===== config.mk =====
export PLATFORM = asap7
export DESIGN_NAME = rab_inv_seq_flat
export DESIGN_NICKNAME = d
export VERILOG_FILES = /design/src/rtl/rab_inv_if.sv /design/src/rtl/rab_inv_seq.sv /design/src/flat_wrapper.sv
export SDC_FILE = /design/constraint.sdc
export NUM_CORES = 1
export LEC_CHECK = 0
export ABC_AREA = 1
export ABC_CLOCK_PERIOD_IN_PS = 240
export BUFFER_PORTS_ARGS = -buffer_cell BUFx2_ASAP7_75t_R
export CELL_PAD_IN_SITES_DETAIL_PLACEMENT = 2
export CELL_PAD_IN_SITES_GLOBAL_PLACEMENT = 2
export CORE_ASPECT_RATIO = 1.1
export CORE_MARGIN = 1
export CORE_UTILIZATION = 32
export CORNER = TC
export DETAILED_ROUTE_END_ITERATION = 8
export PLACE_DENSITY_LB_ADDON = 0.3
export SLEW_MARGIN = 20
export SYNTH_ARGS = -nofsm -noshare
export SYNTH_HDL_FRONTEND = slang
export SYNTH_SLANG_ARGS = --single-unit

===== constraint.sdc =====
# times in ps, capacitances in fF
create_clock -name clk -period 240 [get_ports clk]
set_input_delay 36 -clock clk [delete_from_list [all_inputs] [get_ports clk]]
set_output_delay 36 -clock clk [all_outputs]
set_load 0.5 [all_outputs]

===== src/rtl/rab_inv_if.sv =====
// Handshake and table-access bundle between the config side, the RAB tables and the
// range-invalidation sequencer. The slave modport is the sequencer.
`timescale 1ns/1ps
interface rab_inv_if #(
  parameter int unsigned AW               = 32,
  parameter int unsigned N_L1_SLICES      = 32,
  parameter int unsigned L2_N_SETS        = 32,
  parameter int unsigned L2_N_SET_ENTRIES = 32,
  parameter int unsigned PAGE_BITS        = 12
);
  localparam int unsigned L1_IW = (N_L1_SLICES > 1) ? $clog2(N_L1_SLICES) : 1;
  localparam int unsigned SET_W = (L2_N_SETS > 1) ? $clog2(L2_N_SETS) : 1;
  localparam int unsigned ENT_W = (L2_N_SET_ENTRIES > 1) ? $clog2(L2_N_SET_ENTRIES) : 1;
  localparam int unsigned VPN_W = AW - PAGE_BITS;

  logic             req;
  logic [AW-1:0]    inv_min;
  logic [AW-1:0]    inv_max;
  logic             ack_c;
  logic             busy;
  logic             done;
  logic             cfg_block;

  logic [L1_IW-1:0] l1_idx;
  logic             l1_rd;
  logic [AW-1:0]    l1_va_start;
  logic [AW-1:0]    l1_va_end;
  logic             l1_en;
  logic             l1_clr_c;

  logic [SET_W-1:0] l2_set;
  logic [ENT_W-1:0] l2_ent;
  logic             l2_rd;
  logic [VPN_W-1:0] l2_vpn;
  logic             l2_valid;
  logic             l2_clr_c;

  modport master (
    output req, inv_min, inv_max, l1_va_start, l1_va_end, l1_en, l2_vpn, l2_valid,
    input  ack_c, busy, done, cfg_block, l1_idx, l1_rd, l1_clr_c,
           l2_set, l2_ent, l2_rd, l2_clr_c
  );

  modport slave (
    input  req, inv_min, inv_max, l1_va_start, l1_va_end, l1_en, l2_vpn, l2_valid,
    output ack_c, busy, done, cfg_block, l1_idx, l1_rd, l1_clr_c,
           l2_set, l2_ent, l2_rd, l2_clr_c
  );
endinterface


===== src/rtl/rab_inv_seq.sv =====
// Range-invalidation sequencer: walks every L1 slice and every L2 set/entry, clearing
// each enabled/valid entry that overlaps the latched [min, max] range.
`timescale 1ns/1ps
module rab_inv_seq #(
  parameter int unsigned AW               = 32,
  parameter int unsigned N_L1_SLICES      = 32,
  parameter int unsigned L2_N_SETS        = 32,
  parameter int unsigned L2_N_SET_ENTRIES = 32,
  parameter int unsigned PAGE_BITS        = 12
) (
  input  logic     clk,
  input  logic     rst_n,
  rab_inv_if.slave bus
);
  localparam int unsigned L1_IW = (N_L1_SLICES > 1) ? $clog2(N_L1_SLICES) : 1;
  localparam int unsigned SET_W = (L2_N_SETS > 1) ? $clog2(L2_N_SETS) : 1;
  localparam int unsigned ENT_W = (L2_N_SET_ENTRIES > 1) ? $clog2(L2_N_SET_ENTRIES) : 1;

  localparam logic [L1_IW-1:0] L1_LAST  = L1_IW'(N_L1_SLICES - 1);
  localparam logic [SET_W-1:0] SET_LAST = SET_W'(L2_N_SETS - 1);
  localparam logic [ENT_W-1:0] ENT_LAST = ENT_W'(L2_N_SET_ENTRIES - 1);

  typedef enum logic [2:0] {IDLE, L1_RD, L1_CHK, L2_RD, L2_CHK, FIN} state_t;

  state_t           state_q, state_d;
  logic [AW-1:0]    min_q, min_d;
  logic [AW-1:0]    max_q, max_d;
  logic [L1_IW-1:0] l1_idx_q, l1_idx_d;
  logic [SET_W-1:0] l2_set_q, l2_set_d;
  logic [ENT_W-1:0] l2_ent_q, l2_ent_d;
  logic             busy_q, busy_d;
  logic             done_q, done_d;
  logic             l1_rd_q, l1_rd_d;
  logic             l2_rd_q, l2_rd_d;

  logic             l1_hit;
  logic             l2_hit;
  logic [AW-1:0]    l2_base;
  logic [AW:0]      l2_last;

  // Overlap tests; the L2 page end is one bit wider so the top page cannot wrap.
  assign l2_base = {bus.l2_vpn, {PAGE_BITS{1'b0}}};
  assign l2_last = {1'b0, l2_base} + (AW+1)'({PAGE_BITS{1'b1}});
  assign l1_hit  = bus.l1_en && (bus.l1_va_start <= max_q) && (bus.l1_va_end >= min_q);
  assign l2_hit  = bus.l2_valid && (l2_base <= max_q) && (l2_last >= {1'b0, min_q});

  // Table read data only arrives in the CHK cycle, so clears and ready are combinational.
  assign bus.ack_c    = (state_q == IDLE) && bus.req;
  assign bus.l1_clr_c = (state_q == L1_CHK) && l1_hit;
  assign bus.l2_clr_c = (state_q == L2_CHK) && l2_hit;

  assign bus.busy      = busy_q;
  assign bus.cfg_block = busy_q;
  assign bus.done      = done_q;
  assign bus.l1_idx    = l1_idx_q;
  assign bus.l1_rd     = l1_rd_q;
  assign bus.l2_set    = l2_set_q;
  assign bus.l2_ent    = l2_ent_q;
  assign bus.l2_rd     = l2_rd_q;

  always_ff @(posedge clk or negedge rst_n) begin
    if (!rst_n) begin
      state_q  <= IDLE;
      min_q    <= '0;
      max_q    <= '0;
      l1_idx_q <= '0;
      l2_set_q <= '0;
      l2_ent_q <= '0;
      busy_q   <= 1'b0;
      done_q   <= 1'b0;
      l1_rd_q  <= 1'b0;
      l2_rd_q  <= 1'b0;
    end else begin
      state_q  <= state_d;
      min_q    <= min_d;
      max_q    <= max_d;
      l1_idx_q <= l1_idx_d;
      l2_set_q <= l2_set_d;
      l2_ent_q <= l2_ent_d;
      busy_q   <= busy_d;
      done_q   <= done_d;
      l1_rd_q  <= l1_rd_d;
      l2_rd_q  <= l2_rd_d;
    end
  end

  // Walk order: L1 slices, then L2 entries within a set, then the next set.
  always_comb begin
    state_d  = state_q;
    min_d    = min_q;
    max_d    = max_q;
    l1_idx_d = l1_idx_q;
    l2_set_d = l2_set_q;
    l2_ent_d = l2_ent_q;

    case (state_q)
      IDLE: begin
        if (bus.req) begin
          min_d    = bus.inv_min;
          max_d    = bus.inv_max;
          l1_idx_d = '0;
          state_d  = L1_RD;
        end
      end
      L1_RD:  state_d = L1_CHK;
      L1_CHK: begin
        if (l1_idx_q == L1_LAST) begin
          l2_set_d = '0;
          l2_ent_d = '0;
          state_d  = L2_RD;
        end else begin
          l1_idx_d = l1_idx_q + L1_IW'(1);
          state_d  = L1_RD;
        end
      end
      L2_RD:  state_d = L2_CHK;
      L2_CHK: begin
        if (l2_ent_q == ENT_LAST) begin
          l2_ent_d = '0;
          if (l2_set_q == SET_LAST) begin
            state_d = FIN;
          end else begin
            l2_set_d = l2_set_q + SET_W'(1);
            state_d  = L2_RD;
          end
        end else begin
          l2_ent_d = l2_ent_q + ENT_W'(1);
          state_d  = L2_RD;
        end
      end
      FIN: begin
        l1_idx_d = '0;
        l2_set_d = '0;
        state_d  = IDLE;
      end
      default: state_d = IDLE;
    endcase

    // Registered outputs follow the state being entered.
    busy_d  = (state_d != IDLE);
    done_d  = (state_d == FIN);
    l1_rd_d = (state_d == L1_RD);
    l2_rd_d = (state_d == L2_RD);
  end
endmodule

===== src/flat_wrapper.sv =====
// flat-port wrapper written by rule: the top's interface ports become plain ports
module rab_inv_seq_flat 
#(
  parameter int unsigned AW               = 32,
  parameter int unsigned N_L1_SLICES      = 32,
  parameter int unsigned L2_N_SETS        = 32,
  parameter int unsigned L2_N_SET_ENTRIES = 32,
  parameter int unsigned PAGE_BITS        = 12
)
  (clk, rst_n, bus_req, bus_inv_min, bus_inv_max, bus_l1_va_start, bus_l1_va_end, bus_l1_en, bus_l2_vpn, bus_l2_valid, bus_ack_c, bus_busy, bus_done, bus_cfg_block, bus_l1_idx, bus_l1_rd, bus_l1_clr_c, bus_l2_set, bus_l2_ent, bus_l2_rd, bus_l2_clr_c);
  rab_inv_if #(.AW(AW), .N_L1_SLICES(N_L1_SLICES), .L2_N_SETS(L2_N_SETS), .L2_N_SET_ENTRIES(L2_N_SET_ENTRIES), .PAGE_BITS(PAGE_BITS)) bus_i ();
  input  logic clk;
  input  logic rst_n;
  input wire logic [$bits(bus_i.req)-1:0] bus_req;
  input wire logic [$bits(bus_i.inv_min)-1:0] bus_inv_min;
  input wire logic [$bits(bus_i.inv_max)-1:0] bus_inv_max;
  input wire logic [$bits(bus_i.l1_va_start)-1:0] bus_l1_va_start;
  input wire logic [$bits(bus_i.l1_va_end)-1:0] bus_l1_va_end;
  input wire logic [$bits(bus_i.l1_en)-1:0] bus_l1_en;
  input wire logic [$bits(bus_i.l2_vpn)-1:0] bus_l2_vpn;
  input wire logic [$bits(bus_i.l2_valid)-1:0] bus_l2_valid;
  output wire logic [$bits(bus_i.ack_c)-1:0] bus_ack_c;
  output wire logic [$bits(bus_i.busy)-1:0] bus_busy;
  output wire logic [$bits(bus_i.done)-1:0] bus_done;
  output wire logic [$bits(bus_i.cfg_block)-1:0] bus_cfg_block;
  output wire logic [$bits(bus_i.l1_idx)-1:0] bus_l1_idx;
  output wire logic [$bits(bus_i.l1_rd)-1:0] bus_l1_rd;
  output wire logic [$bits(bus_i.l1_clr_c)-1:0] bus_l1_clr_c;
  output wire logic [$bits(bus_i.l2_set)-1:0] bus_l2_set;
  output wire logic [$bits(bus_i.l2_ent)-1:0] bus_l2_ent;
  output wire logic [$bits(bus_i.l2_rd)-1:0] bus_l2_rd;
  output wire logic [$bits(bus_i.l2_clr_c)-1:0] bus_l2_clr_c;
  assign bus_i.req = bus_req;
  assign bus_i.inv_min = bus_inv_min;
  assign bus_i.inv_max = bus_inv_max;
  assign bus_i.l1_va_start = bus_l1_va_start;
  assign bus_i.l1_va_end = bus_l1_va_end;
  assign bus_i.l1_en = bus_l1_en;
  assign bus_i.l2_vpn = bus_l2_vpn;
  assign bus_i.l2_valid = bus_l2_valid;
  assign bus_ack_c = bus_i.ack_c;
  assign bus_busy = bus_i.busy;
  assign bus_done = bus_i.done;
  assign bus_cfg_block = bus_i.cfg_block;
  assign bus_l1_idx = bus_i.l1_idx;
  assign bus_l1_rd = bus_i.l1_rd;
  assign bus_l1_clr_c = bus_i.l1_clr_c;
  assign bus_l2_set = bus_i.l2_set;
  assign bus_l2_ent = bus_i.l2_ent;
  assign bus_l2_rd = bus_i.l2_rd;
  assign bus_l2_clr_c = bus_i.l2_clr_c;
  rab_inv_seq #(.AW(AW), .N_L1_SLICES(N_L1_SLICES), .L2_N_SETS(L2_N_SETS), .L2_N_SET_ENTRIES(L2_N_SET_ENTRIES), .PAGE_BITS(PAGE_BITS)) u_core (.clk(clk), .rst_n(rst_n), .bus(bus_i));
endmodule

# Word level (Yosys, flattened, before mapping)
# Index checks and enable logic that the tools add are counted.
# word_totals
reg_bits,86
in_bits,153
out_inout_bits,23
elab_cells,64
# op_classes
addsub,4
n_lt_le_gt_ge,4
eq_ne,16
mux,14
n_reduce_logical,16
# ops
op,n
32-bit less-or-equal comparator,2
"32-bit by 12-bit adder with 33-bit output, second input constant",1
33-bit by 32-bit >= comparator with 1-bit output,1
32-bit >= comparator,1
5-bit 2-to-1 mux,6
5-bit one-hot mux with 3 select lines,2
"5-bit by 1-bit adder with 5-bit output, second input constant",3
"5-bit == test, second input constant",3
3-bit one-hot mux with 5 select lines,1
"2-bit != test, second input constant",5
5-bit one-hot mux with 2 select lines,1
"3-bit by 2-bit == test with 1-bit output, second input constant",3
"3-bit == test, second input constant",3
3-bit 2-to-1 mux,3
3-bit nonzero test,3
1-bit logical AND,7
"3-bit by 1-bit == test with 1-bit output, second input constant",2
2-bit AND reduction,2
4-bit AND reduction,1
3-bit zero test,1
3-bit AND reduction,1
2-bit 2-to-1 mux,1
2-bit nonzero test,1

# Logic depth before layout (Yosys ltp)
# Gate-level depths: netlist (run 1).
# logic_depth
word_depth,5
ltp_mapped,11
mapped_depth_nobuf,10

# Worst setup path before layout (run 1)
# No wires, ideal clock.
# synth_path
kind,register -> output
start,reg u_core.max_q[30]
end,out bus_l1_clr_c
arrival_ps,235.4
required_ps,204.0
setup_slack_ps,-31.4
stages_incl_launch_ff,10
n_path_buf,0
cell_sequence,DFFASRHQNx1 -> XOR2x2 -> NAND2x2 -> NOR2x1 -> NAND3x1 -> NOR2x1 -> INVx2 -> NOR2x1 -> OAI21x1 -> NOR2x1
# synth_via
elab_chain_cells,4
# synth_rtl
item,line,rtl
"start, declared",rab_inv_seq.sv:27,"logic [AW-1:0] max_q, max_d;"
"start signal, assigned",rab_inv_seq.sv:76,max_q <= max_d;
32-bit less-or-equal comparator,rab_inv_seq.sv:44,assign l1_hit = bus.l1_en && (bus.l1_va_start <= max_q) && (bus.l1_va_end >= min_q);
1-bit logical AND (2 in a row),rab_inv_seq.sv:44,
1-bit logical AND,rab_inv_seq.sv:49,assign bus.l1_clr_c = (state_q == L1_CHK) && l1_hit;
"end, declared",flat_wrapper.sv:28,output wire logic [$bits(bus_i.l1_clr_c)-1:0] bus_l1_clr_c;
# No other way between the ends.

# Final worst setup path (run 1)
# layout_path
start,reg u_core.max_q[27]
end,out bus_l1_clr_c
# Same word-level chain as after synthesis.

==> flow_summary.yaml, run 1 <==
critical_path:
  critical_path.max_stage_delay_ps: 78
  path_class: "reg2out"
  crit_path_frequent_cell: "NOR2x1"
  end_kind: "primary output"
  crit_chain: "XOR2x2 -> NAND2x1 -> INVx1 -> NAND3x1 -> NOR2x1 -> INVx2 -> NOR2x1 -> OAI21x1 -> NOR2x1 -> BUFx3"
  path_buf_inv: 3
  worst_ep_arrival_time_ps: 330
  cp_data_required_time_ps: 204
  slowest_stage: "DFFASRHQNx1"
  start_kind: "flip-flop"
  cpLargestDelayFamily: "simple AND/OR/NAND/NOR gates"
  crit_fanout: 4
floorplanning:
  io_pins: 176
  dieArea_um2: 382
  fp-row-count: 67
  die_x_um: 18.7
  die_h_um: 20.4
  coreArea_um2: 302
  start_util_pct: 32.6
clock_tree:
  path_clk_slew_ps: 29
  insertion_delay_ps: 70
  clockBufferDepth: 2
  clkSinkCount: 86
  cts_buffers: 9
  htree_levels: 3
  cts_root_buffer: "BUFx4"
  cts_tree: "done"
power_and_ir_drop:
  vdd.ir_drop.worst_mv: 2.35
  report.power.total_w: 0.000797
  pwr-share-comb_pct: 24.2
  power.density_mw_per_mm2: 5150
  p_switching_w: 0.000264
  seq_power_share_pct: 41.8
  intPower_w: 0.000533
  leakage_nw: 169
  pwr-share-clk_pct: 34.0
  swShare_pct: 33.1
route:
  wl_per_cell_um: 2.35
  remaining_drc_errors: 0
  detail-route-antenna-nets: 0
  first_pass_iters: 4
  vias_per_cell: 6.16
  vias: 9128
  drtIter0Drc: 101
  wl_um: 3480
synth:
  synth_flop_cell: "DFFASRHQNx1"
  synth_seq_cells: 86
  ys_types: 39
  async_reset_ff_share_pct: 100
  synth_area_um2: 98.5
  syn_avg_cell_area_um2: 0.129
  ys_seq_area_share_pct: 33.1
  ys_warn_count: 1
  netlist_instances: 764
status:
  violations: "negative setup slack"
  status: "finished with violations"
sta:
  finalSetupViolations: 81
  drv_slew: 0
  setup_ws_ps: -126
  setup_tns_ps: -4599
  hold_ws_ps: 6.63
  tightest_slew_ps: 112
  slew_headroom_pct: 65.1
  post-route-period-util_pct: 152
  hold_viol: 0
  fin_skew_ps: 6.10
  period_needed_ps: 366
  fmax_mhz: 2740
  grt_setup_unrepaired: "true"
grt:
  grt_pass1_vias: 9612
  grt-ovfl-total: 0
  grt_usage_pct: 10.9
  grt_pass1_wl_um: 5120
  grt_max_degree: 32
finish:
  fin_nets: 1498
  n_antenna_cell: 0
  fill_cells: 2124
  area_delta_synth_final_pct: 57.0
  drive_above_1_share_pct: 54.0
  final_cells: 1483
  final_area_um2: 155
placed_design:
  io_buffer_count: 175
  place_hpwl_um: 2150
  placed_area_um2: 131
  dp_cells: 1283
  place.gp.congestion: 0.542
job:
  maxCapViolations: 0
min_path:
  hold_path.class: "in2reg"
[registers in the layout, indices dropped and copies added, names as in the netlist]
name	count
u_core.bus.l1_idx	5
u_core.bus.busy	1
u_core.bus.done	1
u_core.bus.l2_ent	5
u_core.bus.l2_set	5
u_core.max_q	32
u_core.min_q	32
u_core.bus.l1_rd	1
u_core.bus.l2_rd	1
u_core.state_q	3
[worst paths after layout]
path	start	endpoint	slack, ps	depth (start not counted)
min reg2reg	u_core.bus.l2_ent[3]	u_core.bus.l2_ent[3]	76	2
max in group asynchronous	rst_n	u_core.max_q[30]	175	4
min	bus_inv_max[29]	u_core.max_q[29]	7	3
min in group asynchronous	rst_n	u_core.min_q[9]	8	4
max	u_core.max_q[27]	bus_l1_clr_c	-126	10
max reg2reg	u_core.state_q[1]	u_core.min_q[13]	-70	11
[metal layers]
layer	wire length (um)	vias up	GRT usage, %
M7	0	-	0
M2	1170	5068	20.5
M3	1940	371	25.7
M4	209	124	2.77
M5	161	2	3.57
M6	0	0	0
M1	-	3563	-
[Yosys cell counts, types with 5 or more instances]
cell           n  area share, %
NOR3x1         6           0.98
INVx2          9           0.53
AND3x1        11           0.98
DFFASRHQNx1   86             33
XOR2x2        33            5.4
INVx1         52            2.3
NAND2x1       94            8.3
NAND2x2        5           0.74
OA22x2         5           0.74
OR3x1          8           0.71
AOI22x1        7            1.0
OR2x2          6           0.53
AOI21x1       28            3.3
AO22x1         8            1.1
AO21x1        90            8.0
OAI21x1       40            4.7
XNOR2x2       16            2.6
OAI22x1        5           0.74
NAND3x1        5           0.81
BUFx2         25            1.9
NOR2x1       136             12
AND2x2        35            3.1
MAJx2         10            1.3
OA21x2        14            1.5
[cell families (layout without fill, tap and decap cells)]
| logic type | after synthesis | after routing | share of synthesized area (%) |
|---|---|---|---|
| xor+xnor | 49 | 49 | 7.98 |
| buf+inv | 96 | 596 | 5.74 |
| flops | 86 | 86 | 33.1 |
| other cells | 1 | 86 | 0.0444 |
| fa+ha+maj | 10 | 10 | 1.33 |
| compound gates | 203 | 203 | 21.8 |
| simple gates | 319 | 319 | 30.0 |
[stage by stage]
stage | utilization, % | setup slack (ps)
detailed placement | 43.3 | -52.2
global placement | 43.3 | -46.9
CTS | 50.6 | -129
finish | 51.2 | -126
floorplan | - | -25.6
global route | 51.2 | -143
[worst register-to-register path, stage by stage, from the launching register on]
cell	delay [ps]
DFFASRHQNx1	81
NAND2x2	26
BUFx3	23
BUFx6f	17
NOR2x2	11
BUFx6f	21
BUFx6f	18
BUFx12f	21
BUFx12f	24
BUFx12f	19
BUFx12f	21
AO21x1	22
[power by group through the flow]
| stage | sequential (W) | combinational, W | clock (W) |
|---|---|---|---|
| floorplan | 0.000345 | 0.0000618 | 0 |
| global placement | 0.000344 | 0.000151 | 0 |
| detailed placement | 0.000344 | 0.000153 | 0 |
| CTS | 0.000333 | 0.000188 | 0.000276 |
| global route | 0.000333 | 0.000202 | 0.000287 |
| finish | 0.000333 | 0.000193 | 0.000271 |
[placed cells by master (no fill, tap or decap), types with 33 or more instances in the layout]
master,n
AND2x2,34
AO21x1,90
BUFx2,295
BUFx3,175
DFFASRHQNx1,86
INVx1,45
NAND2x1,90
NOR2x1,97
NOR2x2,43
OAI21x1,40
TIEHIx1,86
XOR2x2,33
[what timing repair did]
action | CTS | global route
gates resized for setup | 121 | 24
hold buffers | 126 | 3
cloned | 16 | 1
setup buffers | 29 | 13
pin swaps | 24 | 13
setup endpoints to repair | 89 | 89
hold endpoints to repair | 115 | 3
[final cells by class]
cell class	instances	area [um2]	area share, %
Sequential cell	86	32.6	21.1
Clock inverter	5	0.714	0.462
Inverter	64	3.25	2.10
Tie cell	86	3.76	2.43
Tap cell	134	3.91	2.53
Clock buffer	10	1.12	0.726
Timing Repair Buffer	517	46.3	30.0
Multi-Input combinational cell	581	63.0	40.7
Power figures use the tool's default switching activity.
==> inputs of run 2 (changes only) <==
--- a/config.mk
+++ b/config.mk
@@ -11,7 +11,7 @@
 export CELL_PAD_IN_SITES_DETAIL_PLACEMENT = 2
 export CELL_PAD_IN_SITES_GLOBAL_PLACEMENT = 2
 export CORE_ASPECT_RATIO = 1.1
-export CORE_MARGIN = 1
+export CORE_MARGIN = 1.2
 export CORE_UTILIZATION = 32
 export CORNER = TC
 export DETAILED_ROUTE_END_ITERATION = 8
==> run 2 against run 1 <==
- the flow still finishes with violations (negative setup slack)
- sequential cell count unchanged
- critical path depth increased by 1
- clock power increased by 4%
- sequential power about the same
- utilization about the same
- hold slack improved by 8.9 ps
- sequential share of layout area increased by 0.066 points
- critical path type unchanged
- critical endpoint unchanged
==> flow_summary.yaml, run 2 (synthesis gave the netlist of run 1 again) <==
finish:
  n_antenna_cell: 0
  final_area_um2: 154
  final_common_cell: "BUFx2"
  final_cell_mix: "BUFx2 (298), BUFx3 (180), NOR2x1 (106)"
  drive_above_1_share_pct: 53.9
  area_delta_synth_final_pct: 56.6
  final_cells: 1492
  fin_nets: 1506
  reg_top3: "u_core.max_q: 32 flops, u_core.min_q: 32 flops"
grt:
  grt_pass1_wl_um: 5110
  grt_use_m3_pct: 23.7
  grt-ovfl-total: 0
  grt_use_m4_pct: 2.69
  grt_pass1_vias: 9531
  grtUsagem2_pct: 19.9
  busiest_layer: "M3"
  grt_usage_pct: 10.3
  grt_max_degree: 24
placed_design:
  io_buffer_count: 175
  place_hpwl_um: 2220
  placed_area_um2: 133
  place.gp.congestion: 0.543
  dp_cells: 1300
sta:
  slew_headroom_pct: 62.4
  post-route-period-util_pct: 155
  grt_setup_unrepaired: "true"
  fin_skew_ps: 5.39
  hold_viol: 0
  tightest_slew_ps: 120
  drv_slew: 0
  setup_ws_ps: -133
  hold_ws_ps: 15.6
  finalSetupViolations: 86
  setup_tns_ps: -5046
  period_needed_ps: 373
  fmax_mhz: 2680
min_path:
  hold_depth: 4
  hold_path.class: "in2reg"
  min_from: "bus_inv_min[27]"
  hold_path_end: "u_core.min_q[27]"
clock_tree:
  path_clk_slew_ps: 32
  cts_buffers: 9
  cts_root_buffer: "BUFx4"
  insertion_delay_ps: 69
  cts_tree: "done"
  clockBufferDepth: 2
  htree_levels: 3
  clkSinkCount: 86
route:
  vias: 9253
  wl_per_cell_um: 2.32
  remaining_drc_errors: 0
  first_pass_iters: 4
  detail-route-antenna-nets: 0
  drtIter0Drc: 111
  vias_per_cell: 6.20
  wl_um: 3460
power_and_ir_drop:
  power.density_mw_per_mm2: 5270
  swShare_pct: 33.6
  pwr-share-clk_pct: 34.7
  pwr-share-comb_pct: 24.4
  leakage_nw: 165
  intPower_w: 0.000540
  p_switching_w: 0.000273
  vdd.ir_drop.worst_mv: 2.92
  seq_power_share_pct: 40.9
critical_path:
  slowest_stage: "DFFASRHQNx1"
  cpLargestDelayFamily: "simple AND/OR/NAND/NOR gates"
  rr_worst_depth: 12
  crit_path_frequent_cell: "NOR2x1"
  critical_path.max_stage_delay_ps: 81
  crit_fanout: 4
  cp_data_required_time_ps: 204
  end_kind: "primary output"
  path_buf_inv: 3
  r2r_setup_slack_ps: -81
  path_class: "reg2out"
  r2r-end: "u_core.max_q[15]"
  r2r_start: "u_core.state_q[1]"
  start_kind: "flip-flop"
  crit_chain: "NOR2x1 -> INVx1 -> OAI21x1 -> NOR2x1 -> NAND3x1 -> NOR2x1 -> INVx2 -> NOR2x1 -> OAI21x1 -> NOR2x1 -> BUFx3"
  worst_ep_arrival_time_ps: 337
floorplanning:
  io_pins: 176
  coreArea_um2: 301
  die_h_um: 20.8
  dieArea_um2: 398
  start_util_pct: 32.7
  die_x_um: 19.1
  fp-row-count: 67
status:
  violations: "negative setup slack"
  status: "finished with violations"
job:
  maxCapViolations: 0
[run 2: changes by cell type in the layout (fill, tap and decap cells not counted), moves of 3 or more]
cell,change
NOR2x1,+9
NOR2x2,-9
BUFx12f,-5
BUFx3,+5
BUFx2,+3
BUFx4,+3
BUFx6f,+3
INVx5,+3
[run 2: power groups by stage]
stage               clock network (W)  registers (W)  logic [W]
CTS                          0.000286       0.000333   0.000193
detailed placement                  0       0.000344   0.000157
global placement                    0       0.000344   0.000156
finish                       0.000283       0.000333   0.000198
floorplan                           0       0.000345  0.0000618
global route                 0.000298       0.000332   0.000208
[run 2: final cells by class]
class | count | area [um2]
clock buffer | 10 | 1.12
clock inverter | 6 | 1.04
fill | 2151 | 147
inverter | 64 | 3.31
multi-input combinational | 581 | 62.6
sequential | 86 | 32.6
tap | 134 | 3.91
tie | 86 | 3.76
timing repair buffer | 525 | 45.8
[run 2: worst max path at each step]
stage / startpoint / endpoint / slack (ps) / cells after the start
2_1_floorplan: u_core.max_q[30] / bus_l1_clr_c / -26 / 9
3_3_place_gp: u_core.max_q[27] / bus_l1_clr_c / -58 / 10
3_5_place_dp: u_core.max_q[27] / bus_l1_clr_c / -60 / 10
4_1_cts: u_core.max_q[25] / bus_l1_clr_c / -130 / 11
5_1_grt: u_core.max_q[25] / bus_l1_clr_c / -148 / 11
6_report: u_core.max_q[25] / bus_l1_clr_c / -133 / 11
[run 2: per-stage QoR]
step	total power (W)	worst slack, ps	util, %
CTS	0.000812	-130	49.8
finish	0.000813	-133	51.2
global route	0.000839	-148	51.2
floorplan	0.000406	-25.6	-
global placement	0.000500	-57.7	44.1
detailed placement	0.000502	-59.6	44.1
[run 2: layer usage]
layer	wire [um]	part of all wire, %
M3	1900	55
M5	147	4.2
M7	0	0
M6	0	0
M2	1170	34
M4	234	6.8
[run 2: repair_timing]
item / CTS / global route
endpoints found under the hold margin: 87 / 3
pin swaps: 18 / 15
setup buffers: 24 / 19
resized for setup: 65 / 70
cloned: 8 / 5
hold buffers: 128 / 3
endpoints found under the setup margin: 88 / 92
[run 2: worst register-to-register path, delay by kind of cell, from the launching register on]
family	cells	stage delay (ps)
AND/OR/NAND/NOR	3	49
flip-flops	1	81
buffers and inverters	8	159
AO/OA/AOI/OAI	1	15
==> inputs of run 3 (changes only) <==
--- a/config.mk
+++ b/config.mk
@@ -16,6 +16,7 @@
 export CORNER = TC
 export DETAILED_ROUTE_END_ITERATION = 8
 export PLACE_DENSITY_LB_ADDON = 0.3
+export SETUP_SLACK_MARGIN = 50.0
 export SLEW_MARGIN = 20
 export SYNTH_ARGS = -nofsm -noshare
 export SYNTH_HDL_FRONTEND = slang
==> run 3 against run 2 <==
- the flow still finishes with violations (negative setup slack)
- critical path depth decreased by 2
- clock power shrank 8.1%
- count of clock-buffer cells in the layout fell by 1
- die area is the same
- wire length rose by 2.9%
- global-route usage increased by 0.078 points
- sequential cell count stayed put
- clock skew down 0.41 ps
- via count rose by 1.4%
- critical path type unchanged
- highest routed layer unchanged
==> flow_summary.yaml, run 3 (synthesis gave the netlist of run 1 again) <==
clock_tree:
  cts_buffers: 9
  clockBufferDepth: 2
  insertion_delay_ps: 69
  clkSinkCount: 86
  htree_levels: 3
  cts_tree: "done"
  cts_root_buffer: "BUFx4"
  path_clk_slew_ps: 31
critical_path:
  path_buf_inv: 3
  end_kind: "primary output"
  r2r_start: "u_core.state_q[0]"
  rr_worst_depth: 10
  cpLargestDelayFamily: "flip-flops"
  crit_chain: "BUFx3 -> XOR2x2 -> AND3x1 -> NAND2x1 -> INVx1 -> OAI21x1 -> NAND3x1 -> NOR2x1 -> BUFx3"
  crit_path_frequent_cell: "BUFx3"
  slowest_stage: "DFFASRHQNx1"
  critical_path.max_stage_delay_ps: 76
  worst_ep_arrival_time_ps: 333
  r2r-end: "u_core.min_q[16]"
  path_class: "reg2out"
  crit_fanout: 3
  start_kind: "flip-flop"
  r2r_setup_slack_ps: -68
  cp_data_required_time_ps: 204
sta:
  fmax_mhz: 2710
  drv_slew: 0
  fin_skew_ps: 4.98
  hold_viol: 0
  post-route-period-util_pct: 154
  setup_ws_ps: -129
  hold_ws_ps: 3.11
  grt_setup_unrepaired: "true"
  period_needed_ps: 369
  slew_headroom_pct: 59.5
  finalSetupViolations: 86
  tightest_slew_ps: 130
  setup_tns_ps: -4310
placed_design:
  place.gp.congestion: 0.538
  io_buffer_count: 175
  pre_cts_ws_ps: -51.8
  place_hpwl_um: 2290
floorplanning:
  io_pins: 176
  coreArea_um2: 301
  die_h_um: 20.8
  dieArea_um2: 398
  start_util_pct: 32.7
  fp-row-count: 67
  die_x_um: 19.1
route:
  wl_per_cell_um: 2.37
  vias: 9379
  wl_m4_um: 205
  wl_um: 3560
  drtIter0Drc: 157
  m2_length_um: 1210
  vias_per_cell: 6.24
  remaining_drc_errors: 0
  top_layer: "M5"
  detail-route-antenna-nets: 0
  first_pass_iters: 3
  wl_m3_um: 1970
finish:
  final_cell_mix: "BUFx2 (276), BUFx3 (214), NAND2x1 (94)"
  area_delta_synth_final_pct: 59.3
  multiInputGateArea_um2: 64.6
  fin_nets: 1519
  fin_util_pct: 52.2
  regArea_um2: 32.6
  final_common_cell: "BUFx2"
  drive_above_1_share_pct: 56.7
  fill_cells: 2154
  reg_top3: "u_core.max_q: 32 flops, u_core.min_q: 32 flops"
  n_antenna_cell: 0
grt:
  grt_usage_pct: 10.3
  grt_pass1_vias: 9644
  grt-ovfl-total: 0
  grt_pass1_wl_um: 5130
  grt_max_degree: 24
min_path:
  min_from: "bus_inv_max[26]"
  hold_path_end: "u_core.max_q[26]"
  hold_path.class: "in2reg"
  hold_depth: 3
status:
  violations: "negative setup slack"
  status: "finished with violations"
job:
  maxCapViolations: 0
power_and_ir_drop:
  report.power.total_w: 0.000788
  vdd.ir_drop.worst_mv: 2.34
  leakage_nw: 173
  power.density_mw_per_mm2: 5020
==> run 3: changes by cell type in the layout (fill, tap and decap cells not counted), moves of 3 or more <==
cell,delta
BUFx4,+3
BUFx3,+34
NOR2x1,-38
BUFx2,-22
NOR2x2,+38
NAND2x1,+3
NAND2x2,-3
==> run 3: what timing repair did <==
item	4_1_cts	5_1_grt
endpoints found under the setup margin	109	109
setup buffers	33	16
endpoints found under the hold margin	87	9
resized for setup	109	12
pin swaps	16	13
hold buffers	116	9
gates cloned	11	0
==> run 3: how the worst max path moves through the flow <==
stage | startpoint | to | slack (ps) | depth (start not counted)
after floorplan | u_core.max_q[30] | bus_l1_clr_c | -26 | 9
after global placement | u_core.max_q[26] | bus_l1_clr_c | -49 | 10
after detailed placement | u_core.max_q[26] | bus_l1_clr_c | -52 | 10
after CTS | u_core.max_q[27] | bus_l1_clr_c | -126 | 10
after global routing | u_core.min_q[12] | bus_l1_clr_c | -145 | 10
final | u_core.max_q[25] | bus_l2_clr_c | -129 | 9
==> run 3: through the flow <==
stage | cell area (um2) | instances
finish | 157 | 1504
global placement | 135 | 1304
floorplan | 107 | 849
global route | 157 | 1504
detailed placement | 135 | 1304
CTS | 154 | 1479
==> run 3: report_power, final <==
group          switching (W)  internal (W)
Sequential                 0      0.000333
Clock               0.000177     0.0000830
Combinational      0.0000920      0.000102
Total               0.000269      0.000518
==> run 3: worst min-delay path, cell delays in order <==
cell    delay [ps]
BUFx2           15
BUFx2           18
AO21x1          21
==> run 3: area by class of cell <==
class	count	area share, %
flip-flops and latches	86	20.8
well taps	134	2.49
clock inverters	6	0.372
clock buffers	9	0.585
repair buffers	538	30.1
multi-input cells	581	41.2
inverters	64	2.06
tie cells	86	2.40
==> run 3: layer usage <==
metal  track usage, %  up-vias
M1                  -     3605
M2               19.7     5250
M3               23.8      405
M4               2.21      119
M5               3.97        0
M6                  0        0
M7                  0        -
